### src/rtl/output_queue_buffer.sv
// Router output-port flit queue: first-word-fall-through FIFO with valid/ready drain,
// occupancy flags for the switch allocator and a sticky overflow indicator.
module output_queue_buffer #(
  parameter int unsigned DATA_WIDTH   = 32,
  parameter int unsigned PTR_W        = 2,
  parameter int unsigned AFULL_THRESH = 3
) (
  input  logic                  clk,
  input  logic                  rst,
  input  logic                  wr_en,
  input  logic [DATA_WIDTH-1:0] data_in,
  input  logic                  ready_in,
  output logic                  valid_out,
  output logic [DATA_WIDTH-1:0] data_out,
  output logic                  full,
  output logic                  almost_full,
  output logic                  empty,
  output logic [PTR_W:0]        count,
  output logic                  overflow_err
);

  localparam int unsigned    DEPTH    = 1 << PTR_W;
  localparam logic [PTR_W:0] CntDepth = (PTR_W + 1)'(DEPTH);
  localparam logic [PTR_W:0] CntAfull = (PTR_W + 1)'(AFULL_THRESH);
  localparam logic [PTR_W:0] CntOne   = (PTR_W + 1)'(1);
  localparam logic [PTR_W-1:0] PtrOne = PTR_W'(1);

  logic [DATA_WIDTH-1:0] r_mem [DEPTH];
  logic [PTR_W-1:0]      r_wr_ptr;
  logic [PTR_W-1:0]      r_rd_ptr;
  logic [PTR_W:0]        r_count;
  logic                  r_overflow_err;

  logic                  w_pop;
  logic                  w_push;
  logic [PTR_W:0]        w_count_d;

  // A pop frees a slot in the same edge, so a full queue can still accept a write.
  assign w_pop  = valid_out & ready_in;
  assign w_push = wr_en & (~full | w_pop);

  always_comb begin
    w_count_d = r_count;
    case ({w_push, w_pop})
      2'b10:   w_count_d = r_count + CntOne;
      2'b01:   w_count_d = r_count - CntOne;
      default: w_count_d = r_count;
    endcase
  end

  always_ff @(posedge clk or negedge rst) begin
    if (!rst) begin
      r_wr_ptr       <= '0;
      r_rd_ptr       <= '0;
      r_count        <= '0;
      r_overflow_err <= 1'b0;
    end else begin
      if (w_push) r_wr_ptr <= r_wr_ptr + PtrOne;
      if (w_pop)  r_rd_ptr <= r_rd_ptr + PtrOne;
      r_count <= w_count_d;
      if (wr_en && !w_push) r_overflow_err <= 1'b1;
    end
  end

  // Storage is deliberately left out of reset.
  always_ff @(posedge clk) begin
    if (w_push) r_mem[r_wr_ptr] <= data_in;
  end

  assign count        = r_count;
  assign empty        = (r_count == '0);
  assign full         = (r_count == CntDepth);
  assign almost_full  = (r_count >= CntAfull);
  assign overflow_err = r_overflow_err;
  assign valid_out    = ~empty;
  assign data_out     = valid_out ? r_mem[r_rd_ptr] : '0;

endmodule

### config.mk
export PLATFORM = asap7
export DESIGN_NAME = output_queue_buffer
export DESIGN_NICKNAME = d
export VERILOG_FILES = /design/src/rtl/output_queue_buffer.sv
export SDC_FILE = /design/constraint.sdc
export NUM_CORES = 1
export LEC_CHECK = 0
export BUFFER_PORTS_ARGS = -buffer_cell BUFx2_ASAP7_75t_R
export CORE_AREA = 1 1 15.6 14.3
export CORNER = BC
export DETAILED_ROUTE_END_ITERATION = 6
export DIE_AREA = 0 0 16.6 15.3
export PLACE_DENSITY_LB_ADDON = 0.25
export SYNTH_ARGS = -nofsm -noshare
export SYNTH_HDL_FRONTEND = slang
export SYNTH_SLANG_ARGS = --single-unit
export TNS_END_PERCENT = 10
### constraint.sdc
# times in ps, capacitances in fF
create_clock -name clk -period 170 [get_ports clk]
set_input_delay 17 -clock clk [delete_from_list [all_inputs] [get_ports clk]]
set_output_delay 17 -clock clk [all_outputs]
set_load 5 [all_outputs]
Word-level counts from Yosys, hierarchy flattened
Memory sizes are Yosys's and may differ from the RTL's.
Index checks and enable logic that the tools add are counted.
{"block": "word_totals", "regBits": 8, "ram_bits": 128, "inputBits": 36, "output_inout_bits": 40, "wordCells": 26, "mem_count": 1}
{"memory": "r_mem", "words": 4, "word_bits": 32, "rd": 1, "rd_clocked_by_memory_dff": 0, "wr": 1, "line_no": "28", "text": "logic [DATA_WIDTH-1:0] r_mem [DEPTH];"}
{"block": "op_classes", "addsub": 4, "n_lt_le_gt_ge": 1, "n_eq_ne": 3, "n_mux": 4, "bitwise": 5, "n_reduce_logical": 4}
{"op": "$mux 32", "count": 1}
{"op": "$pmux 3 s2", "count": 1}
{"op": "$add 2x1->2 const B", "count": 2}
{"op": "$add 3x1->3 const B", "count": 1}
{"op": "$eq 3x3->1 const B", "count": 1}
{"op": "$ge 3x2->1 const B", "count": 1}
{"op": "$logic_not 3->1", "count": 1}
{"op": "$sub 3x1->3 const B", "count": 1}
{"op": "$and 1x1->1", "count": 2}
{"op": "$eq 2x1->1 const B", "count": 1}
{"op": "$eq 2x2->1 const B", "count": 1}
{"op": "$mux 1", "count": 2}
{"op": "$not 1->1", "count": 2}
{"op": "$reduce_bool 2->1", "count": 1}
{"op": "$logic_and 1x1->1", "count": 1}
{"op": "$logic_not 1->1", "count": 1}
{"op": "$or 1x1->1", "count": 1}

Longest topological paths before layout
Gate-level depths: netlist (run 1).
{"block": "depth", "ltp_word": 7, "depth_mapped": 7, "mapped_depth_nobuf": 4}

Least setup slack after synthesis (run 1)
Ideal clock, no wire load.
{"block": "synth_path", "path_type": "register to output", "start": "register r_count[0] (netlist: count[0])", "end": "output port data_out[23]", "arrival_time_ps": 158.2, "required_time_ps": 153.0, "slack_ps": -5.2, "path_stages_with_launch": 5, "n_path_buf": 1, "cell_sequence": "DFFASRHQNx1 -> AND2x4 -> NAND2x1 -> BUFx2 -> OA21x2"}
{"block": "synth_via", "elab_chain_len": 2}
{"item": "from (decl)", "line_no": "31", "text": "logic [PTR_W:0] r_count;"}
{"item": "from (signal assigned)", "line_no": "60", "text": "r_count <= w_count_d;"}
{"item": "$logic_not 3->1", "line_no": "71", "text": "assign empty = (r_count == '0);"}
{"item": "$mux 32", "line_no": "76", "text": "assign data_out = valid_out ? r_mem[r_rd_ptr] : '0;"}
{"item": "to (decl)", "line_no": "14", "text": "output logic [DATA_WIDTH-1:0] data_out,"}
No other way between the ends.

Worst setup path in the final report (run 1)
{"block": "layout_path", "start": "register r_rd_ptr[0]", "end": "output port data_out[9]"}
{"block": "layout_via", "elab_chain_len": 2}
{"item": "from (decl)", "line_no": "30", "text": "logic [PTR_W-1:0] r_rd_ptr;"}
{"item": "from (signal assigned)", "line_no": "59", "text": "if (w_pop) r_rd_ptr <= r_rd_ptr + PtrOne;"}
{"item": "$mem_v2 4x32"}
{"item": "$mux 32", "line_no": "76"}
No other way between the ends.

==> run_results.csv, run 1 <==
group,metric,value,unit
synth,yosysSeqAreaShare,42.99,%
setup_path,path_buf_inv,3,
synth,synth_seq_cells,136,
sta,worst_hold_slack,0.8276,ps
global_route,grt_pass1_vias,6925,
pwr,peakVddDrop,19470,uV
routing,viasPerCell,6.946,
hold_path,min_path_type,"input port to flop",
place,place_congestion,0.5382,
routing,drtIter0Drc,160,
sta,worst_slew_pin_slew,88.59,ps
sta,setup_viol,41,
flow_run,cap_violations,0,
pwr,power,8.912,mW
synth,synth_xor_area_share,0.6833,%
floorplan,die_w,16.60,um
routing,dr_wl_m4,197,um
pwr,p_leak,74.92,nW
place,dp.cells,890,
synth,syn_inst,730,
floorplan,dieHeight,15.30,um
synth,synth_fa_ha_area_share,0,%
global_route,grt.total_usage,9.876,%
synth,avgSynthCellArea,0.1286,um^2
outcome,violations,"negative setup slack",
clock_network,cts_root_buf,"BUFx4",
setup_path,reg2reg_slack,-0.7,ps
setup_path,path_cells,"BUFx6f, BUFx6f, NAND2x1, OA211x2, OA21x2, BUFx2",
sta,slew_headroom,72.32,%
synth,synth_warnings,1,
final_layout,area_growth_syn_to_layout,26.40,%
sta,rsz0062_at_grt,"true",
floorplan,start_util,49.87,%
final_layout,final_cells,1031,
sta,worst_slack,-70.20,ps
setup_path,worstReg2RegStart,"count[2]",
routing,drc_errors,0,
setup_path,slowest_stage,"DFFASRHQNx1",
hold_path,hold_end,"r_rd_ptr[0]",
hold_path,min-delay-start,"ready_in",
setup_path,worstPathMaxFanout,20,
clock_network,clock_sinks,136,
place,place_ws,-4.555,ps
pwr,cellPowerDensity,75100,nW/um^2
final_layout,finalNetCount,959,
setup_path,crit_path_start_kind,"flop",
routing,vias,7161,
routing,wl,1986,um
setup_path,endpoint_kind,"output port",
clock_network,clk_latency,61,ps
floorplan,core-area,188.3,um^2
clock_network,htree_levels,4,
routing,routedWlPerCell,1.926,um
final_layout,num_antenna_cells,0,
sta,fin_crit,240.2,ps
synth,ys_types,27,
outcome,outcome,"finished with violations",
routing,ant_nets,0,
sta,fin_worst_skew,3.790,ps
routing,wl_m3,960,um
hold_path,hold_depth,4,
setup_path,cpMostUsedCell,"BUFx6f",
final_layout,drive_gt1_share,50.48,%
sta,timing.final.crit_share,141.3,%
routing,dr.pass1.iters,4,
floorplan,ios,76,
global_route,grt_max_degree,44,
synth,synth_compound_area_share,26.70,%
setup_path,critical-path-top-delay-family,"buffers and inverters",
clock_network,path_clk_slew,12,ps
sta,drv_slew,0,
setup_path,r2r_end,"r_mem[1][12]",
place,io_buffers,75,
global_route,grt_pass1_wl,3287,um
sta,finalHoldViolations,0,
clock_network,cts_tree,"built",
floorplan,fp.dieArea,254.0,um^2
routing,m2Wirelength,795,um
sta,max_freq,4163,MHz
clock_network,cts_max_path_buffers,2,
clock_network,cts_buffers,17,
setup_path,required,153,ps
setup_path,critPathKind,"flop to output port",
place,place_hpwl,1274,um
synth,synth-simple-area-share,20.16,%
setup_path,critical-path-max-stage-delay,45,ps
setup_path,worst_ep_arrival_time,223,ps
global_route,grt_overflow_total,0,
synth,synth_comb_area_leader,"compound AO/OA/AOI/OAI gates",
synth,netlist_area,93.88,um^2
floorplan,row_count,48,
setup_path,reg2regPathDepth,5,
## layout by cell type, fill, tap and decap left out, types with 16 or more instances in the layout
master | Yosys | layout
OA211x2 | 67 | 67
BUFx10 | 0 | 16
AO21x2 | 29 | 29
BUFx6f | 11 | 38
NAND2x1 | 103 | 101
OA21x2 | 98 | 98
OR3x1 | 35 | 35
BUFx3 | 11 | 21
NOR2x1 | 34 | 34
AO21x1 | 41 | 41
DFFHQNx1 | 128 | 128
INVx1 | 74 | 70
AND3x1 | 34 | 34
BUFx2 | 37 | 167
## kinds of logic (layout without fill, tap and decap cells)
| family | after synthesis | count (layout) |
|---|---|---|
| other | 1 | 8 |
| buffers and inverters | 136 | 334 |
| AND/OR/NAND/NOR | 214 | 214 |
| XOR/XNOR | 4 | 4 |
| flip-flops | 136 | 136 |
| AO/OA/AOI/OAI | 239 | 239 |
## timing repair
action                                  4_1_cts  5_1_grt
hold endpoints to repair                    141        1
setup buffers                                 0        1
hold buffers                                108        1
pin swaps                                     0       48
resized for setup                            41       20
endpoints found under the setup margin       40       95
## sequential cells by signal (all words and copies together), names as in the netlist
| register | cells |
|---|---|
| r_mem | 128 |
| count | 3 |
| r_rd_ptr | 2 |
| r_wr_ptr | 2 |
| overflow_err | 1 |
## metal layers
layer / vias up / global-route usage [%] / share of wire [%]
M7: - / 0 / 0
M6: 0 / 0 / 0
M5: 0 / 1.732 / 1.6
M4: 50 / 2.896 / 9.9
M3: 411 / 19.75 / 48
M2: 3876 / 23.51 / 40
M1: 2824 / - / -
## worst max-delay path by stage
stage,start,slack (ps),end,depth (start not counted)
after detailed placement,r_rd_ptr[0],-5,data_out[27],6
after global routing,r_rd_ptr[0],-78,data_out[23],6
after global placement,r_rd_ptr[0],-3,data_out[31],6
after CTS,r_rd_ptr[0],-69,data_out[13],6
after floorplan,count[2],-4,r_mem[1][29],7
final,r_rd_ptr[0],-70,data_out[9],6
## Yosys cell counts
cell         number  area share (%)
TIEHIx1           1           0.047
NAND2x1         103             9.6
BUFx6f           11             1.7
NOR2x1           34             3.2
AND3x1           34             3.2
AO32x1            1            0.12
OR4x1             2            0.22
AND2x4            1            0.16
BUFx2            37             2.9
XOR2x2            1            0.17
AO211x2           2            0.50
BUFx4f            3            0.37
OA211x2          67             8.3
DFFASRHQNx1       8             3.2
OR3x1            35             3.3
BUFx3            11             1.0
AO21x2           29             3.2
NAND2x2           1            0.16
XNOR2x2           3            0.51
OR2x2             1           0.093
AO21x1           41             3.8
AND2x2            2            0.19
AOI21x1           1            0.12
NOR2x2            1            0.16
DFFHQNx1        128              40
OA21x2           98              11
INVx1            74             3.4
## worst min-delay path, stage by stage
cell,delay (ps)
BUFx2,10
BUFx2,17
AND3x1,22
NOR2x1,8
## where the power goes
group	internal, mW	switching (mW)
combinational	2.40	2.23
sequential	2.32	0.350
clock	1.10	0.514
## per-stage QoR
stage	util (%)	instance area [um^2]	setup TNS [ps]
6_report	63.03	118.7	-2251
5_1_grt	63.03	118.7	-2563
4_1_cts	62.63	117.9	-2250
3_5_place_dp	54.26	102.1	-59.38
3_3_place_gp	54.26	102.1	-31.69
2_1_floorplan	-	94.20	-140.2
## layout make-up
type | instances | area, um^2
clock buffer | 27 | 6.488
multi-input combinational | 457 | 44.80
tap | 96 | 2.799
fill | 962 | 69.59
tie | 8 | 0.3499
clock inverter | 4 | 0.3208
timing repair buffer | 229 | 20.19
inverter | 74 | 3.353
sequential | 136 | 40.36
Power figures use the tool's default switching activity.
==> run 2: changes to the inputs <==
- TNS_END_PERCENT: 10 -> default
==> run 2 against run 1 <==
Compared with the run above: the flow still finishes with violations (negative setup slack); non-clock buffer count increased by 56; sequential power up 2%; die area stayed put; critical path type unchanged; largest cell class unchanged; highest routed layer unchanged.
==> run_results.csv, run 2 (synthesized netlist as in run 1, its figures left out) <==
group,metric,value,unit
final_layout,finalNetCount,1015,
sta,finalHoldViolations,0,
routing,dr_wl_m4,249,um
place,io_buffers,75,
final_layout,nFillCells,878,
pwr,p_leak,87.03,nW
routing,drtIter0Drc,146,
clock_network,htree_levels,4,
clock_network,cts_root_buf,"BUFx4",
routing,vias,7637,
global_route,grt_overflow_total,0,
sta,worst_slew_pin_slew,119.3,ps
routing,m2Wirelength,827,um
final_layout,largest_reg_flops,128,
hold_path,hold_depth,5,
setup_path,reg2reg_slack,-44,ps
floorplan,ios,76,
setup_path,reg2regPathDepth,10,
floorplan,start_util,49.87,%
clock_network,clk_latency,62,ps
outcome,violations,"negative setup slack",
clock_network,cts_tree,"built",
setup_path,crit_path_start_kind,"flop",
global_route,grt.total_usage,9.947,%
sta,max_freq,4157,MHz
place,place_congestion,0.5421,
sta,tns,-5711,ps
hold_path,min_path_type,"input port to flop",
setup_path,critPathKind,"flop to output port",
clock_network,clock_sinks,136,
final_layout,fin_util,68.18,%
floorplan,core-area,188.3,um^2
sta,rsz0062_at_grt,"true",
global_route,grt_pass1_vias,6816,
floorplan,row_count,48,
final_layout,seq_area,40.36,um^2
final_layout,regMostFlops,"r_mem",
hold_path,min-delay-start,"ready_in",
setup_path,required,153,ps
global_route,grt_max_degree,60,
setup_path,worstReg2RegStart,"count[2]",
outcome,outcome,"finished with violations",
flow_run,cap_violations,0,
routing,drc_errors,0,
sta,setup_viol,168,
routing,wl,2253,um
setup_path,endpoint_kind,"output port",
final_layout,layout_common_cells,"170 x BUFx2, 128 x DFFHQNx1, 98 x OA21x2, 84 x NAND2x1, 70 x INVx1",
setup_path,worst_ep_arrival_time,224,ps
floorplan,dieHeight,15.30,um
sta,drv_slew,0,
floorplan,fp.dieArea,254.0,um^2
floorplan,die_w,16.60,um
final_layout,drive_gt1_share,56.85,%
hold_path,hold_end,"r_rd_ptr[0]",
routing,viasPerCell,7.019,
sta,fin_worst_skew,3.657,ps
setup_path,worstPathMaxFanout,8,
routing,ant_nets,0,
clock_network,cts_buffers,17,
sta,worst_slack,-70.59,ps
global_route,grt_pass1_wl,3270,um
routing,dr.pass1.iters,4,
place,place_ws,-5.851,ps
final_layout,num_antenna_cells,0,
setup_path,r2r_end,"r_mem[2][11]",
routing,routedWlPerCell,2.071,um
sta,slew_headroom,62.71,%
routing,top_layer_used,"M5",
place,place_hpwl,1259,um
clock_network,path_clk_slew,13,ps
final_layout,layout_commonest_cell,"BUFx2",
sta,timing.final.crit_share,141.5,%
routing,wl_m3,1138,um
clock_network,cts_max_path_buffers,2,
pwr,cellPowerDensity,73380,nW/um^2
pwr,peakVddDrop,18940,uV
sta,fin_crit,240.6,ps
final_layout,area_growth_syn_to_layout,36.73,%
final_layout,multi_input_area,46.85,um^2
-- run 2: worst max path at each step --
stage | from | endpoint | slack [ps] | depth (start not counted)
2_1_floorplan | count[2] | r_mem[1][29] | -3 | 7
3_3_place_gp | count[2] | r_mem[1][29] | -3 | 5
3_5_place_dp | count[2] | r_mem[1][29] | -6 | 5
4_1_cts | r_rd_ptr[0] | data_out[23] | -69 | 6
5_1_grt | r_rd_ptr[0] | data_out[26] | -78 | 6
6_report | r_rd_ptr[0] | data_out[30] | -71 | 6
-- run 2: report_power, final --
group | internal [mW] | switching, mW
Combinational | 2.78 | 2.41
Clock | 0.993 | 0.519
Sequential | 2.32 | 0.401
Total | 6.09 | 3.33
-- run 2: worst max-delay path, stage by stage (launching register included) --
cell and delay (ps):
DFFASRHQNx1 47, BUFx3 23, BUFx4f 20, NAND2x1 7
OA211x2 25, OA21x2 17, BUFx2 19
-- run 2: what timing repair did --
item | 4_1_cts | 5_1_grt
hold endpoints to repair | 141 | 1
cloned | 2 | 17
resized for setup | 71 | 101
pin swaps | 36 | 24
setup buffers | 20 | 22
hold buffers | 104 | 1
endpoints found under the setup margin | 60 | 168
-- run 2: layer usage --
| layer | GRT usage (%) | vias up |
|---|---|---|
| M7 | 0 | - |
| M6 | 0 | 0 |
| M5 | 2.141 | 0 |
| M4 | 2.957 | 51 |
| M3 | 20.66 | 470 |
| M2 | 22.40 | 4179 |
| M1 | - | 2937 |
-- run 2: through the flow --
step	std cells	power, mW	hold WS, ps	instance area, um^2
5_1_grt	1088	9.666	2.228	128.4
3_3_place_gp	894	7.010	21.78	102.6
6_report	1088	9.419	3.092	128.4
3_5_place_dp	894	7.053	21.79	102.6
2_1_floorplan	737	6.249	0.09650	94.20
4_1_cts	1052	8.941	0.8518	120.6
-- run 2: layout make-up --
cell class              instances  share of cell area [%]
clock buffers                  27                   4.577
multi-input cells             457                   36.49
flip-flops and latches        136                   31.44
well taps                      96                   2.181
tie cells                       8                  0.2726
repair buffers                285                   22.04
inverters                      74                   2.658
clock inverters                 5                  0.3408
==> run 3: changes to the inputs <==
- BUFFER_PORTS_ARGS: -buffer_cell BUFx2_ASAP7_75t_R -> -buffer_cell BUFx4_ASAP7_75t_R
==> run 3 against run 2 <==
Compared with the run above: the flow still finishes with violations (negative setup slack); clock skew is 0.56 ps lower; cell area up 0.33%; maximum frequency about the same; worst hold slack lost 0.83 ps; sequential cell count did not move; die area is the same; global-route usage grew 0.082 points; sequential power about the same; count of clock-buffer cells in the layout is 2 higher; utilization increased by 0.22 points; critical path type unchanged; critical endpoint unchanged; largest cell class unchanged.
==> run_results.csv, run 3 (synthesized netlist as in run 1, its figures left out) <==
group,metric,value,unit
outcome,outcome,"finished with violations",
outcome,violations,"negative setup slack",
floorplan,fp.dieArea,254.0,um^2
pwr,peakVddDrop,20090,uV
final_layout,layout_common_cells,"128 x DFFHQNx1, 98 x OA21x2, 87 x BUFx2, 82 x NAND2x1, 72 x BUFx6f",
routing,viasPerCell,7.184,
sta,setup_viol,135,
place,place_congestion,0.5626,
setup_path,slowest_stage,"DFFASRHQNx1",
global_route,grt_max_degree,40,
sta,fin_worst_skew,3.095,ps
sta,drv_slew,0,
place,place_hpwl,1281,um
clock_network,path_clk_slew,11,ps
sta,worst_slew_pin_slew,79.07,ps
routing,drc_errors,0,
setup_path,worstPathMaxFanout,10,
hold_path,min_path_type,"input port to flop",
sta,fin_crit,240.6,ps
routing,ant_nets,0,
place,placed_cell_area,104.5,um^2
setup_path,endpoint_kind,"output port",
global_route,grt_pass1_wl,3297,um
final_layout,area_growth_syn_to_layout,37.18,%
final_layout,finalNetCount,977,
flow_run,cap_violations,0,
setup_path,critPathKind,"flop to output port",
floorplan,start_util,49.87,%
routing,wl,2297,um
floorplan,dieHeight,15.30,um
sta,finalHoldViolations,0,
clock_network,clock_sinks,136,
clock_network,cts_tree,"built",
pwr,p_leak,88.80,nW
clock_network,cts_root_buf,"BUFx4",
pwr,cellPowerDensity,76770,nW/um^2
global_route,grt_pass1_vias,6695,
setup_path,worst_ep_arrival_time,224,ps
setup_path,crit_path_start_kind,"flop",
sta,slew_headroom,75.29,%
floorplan,core-area,188.3,um^2
floorplan,row_count,48,
clock_network,htree_levels,4,
final_layout,layout_commonest_cell,"DFFHQNx1",
floorplan,die_w,16.60,um
sta,rsz0062_at_grt,"true",
floorplan,ios,76,
final_layout,largest_reg_flops,128,
clock_network,clk_latency,61,ps
routing,vias,7543,
global_route,grt_overflow_total,0,
setup_path,critical-path-max-stage-delay,48,ps
sta,max_freq,4156,MHz
place,dp.cells,891,
final_layout,drive_gt1_share,54.19,%
sta,worst_slack,-70.63,ps
routing,drtIter0Drc,129,
sta,timing.final.crit_share,141.5,%
final_layout,final_area,128.8,um^2
global_route,grt.total_usage,10.03,%
setup_path,path_cells,"BUFx6f, BUFx4, OA211x2, OA21x2, BUFx4",
setup_path,required,153,ps
clock_network,cts_buffers,17,
pwr,power,9.886,mW
final_layout,final_cells,1050,
routing,dr.pass1.iters,4,
final_layout,regMostFlops,"r_mem",
routing,routedWlPerCell,2.188,um
clock_network,cts_max_path_buffers,2,
final_layout,num_antenna_cells,0,
setup_path,cpMostUsedCell,"BUFx4",
place,io_buffers,75,
-- run 3: cell types whose count changed in the layout (fill, tap and decap cells not counted), sizes merged --
cell	delta
BUF	-36
INV	-2
-- run 3: per-layer routing --
layer | wire [um] | up-vias | share of wire [%] | GRT usage, %
M5 | 41 | 0 | 1.8 | 2.288
M7 | 0 | - | 0 | 0
M4 | 259 | 58 | 11 | 2.881
M6 | 0 | 0 | 0 | 0
M3 | 1134 | 541 | 49 | 20.28
M2 | 860 | 4083 | 37 | 23.21
M1 | - | 2861 | - | -
-- run 3: through the flow --
step                utilization (%)  TNS, ps  setup slack, ps  hold slack (ps)
global placement              55.50   -49.83           -3.175            23.72
finish                        68.41    -2976           -70.63            2.261
CTS                           63.46    -2394           -70.19          0.03631
floorplan                         -   -83.93           -3.498          0.09650
detailed placement            55.50   -59.26           -4.067            23.57
global route                  68.41    -3674           -78.14         -0.02411
-- run 3: area by class of cell --
| type | count | area, um^2 |
|---|---|---|
| fillers | 859 | 59.47 |
| multi-input cells | 457 | 46.32 |
| flip-flops and latches | 136 | 40.36 |
| repair buffers | 247 | 28.34 |
| clock buffers | 29 | 6.955 |
| inverters | 74 | 3.441 |
| well taps | 96 | 2.799 |
| tie cells | 8 | 0.3499 |
| clock inverters | 3 | 0.2187 |
-- run 3: final timing paths --
| check | startpoint | to | slack, ps | cells past startpoint |
|---|---|---|---|---|
| worst max-delay path | r_rd_ptr[0] | data_out[30] | -71 | 5 |
| worst min-delay path | data_in[10] | r_mem[0][10] | 2 | 4 |
| worst max register to register | count[1] | r_mem[1][8] | -16 | 7 |
| worst min register to register | r_mem[1][30] | r_mem[1][30] | 46 | 2 |
| max in group asynchronous | rst | r_rd_ptr[1] | 150 | 5 |
| min in group asynchronous | rst | count[0] | 3 | 5 |
-- run 3: where the power goes --
group          switching (mW)  internal (mW)  leakage, nW  total (mW)
registers               0.393           2.32         20.1        2.71
clock network           0.523           1.18         6.95        1.70
logic                    2.45           3.02         61.7        5.48
-- run 3: repair_timing --
item / 4_1_cts / 5_1_grt
pin swaps: 16 / 27
endpoints found under the setup margin: 39 / 144
setup buffers: 9 / 15
hold buffers: 73 / 14
endpoints found under the hold margin: 141 / 21
resized for setup: 54 / 139
gates cloned: 3 / 18
-- run 3: worst max-delay path, delay by kind of cell, from the launching register on --
family | cells | cell delay [ps]
buffers and inverters | 3 | 69
flip-flops | 1 | 48
AO/OA/AOI/OAI | 2 | 43
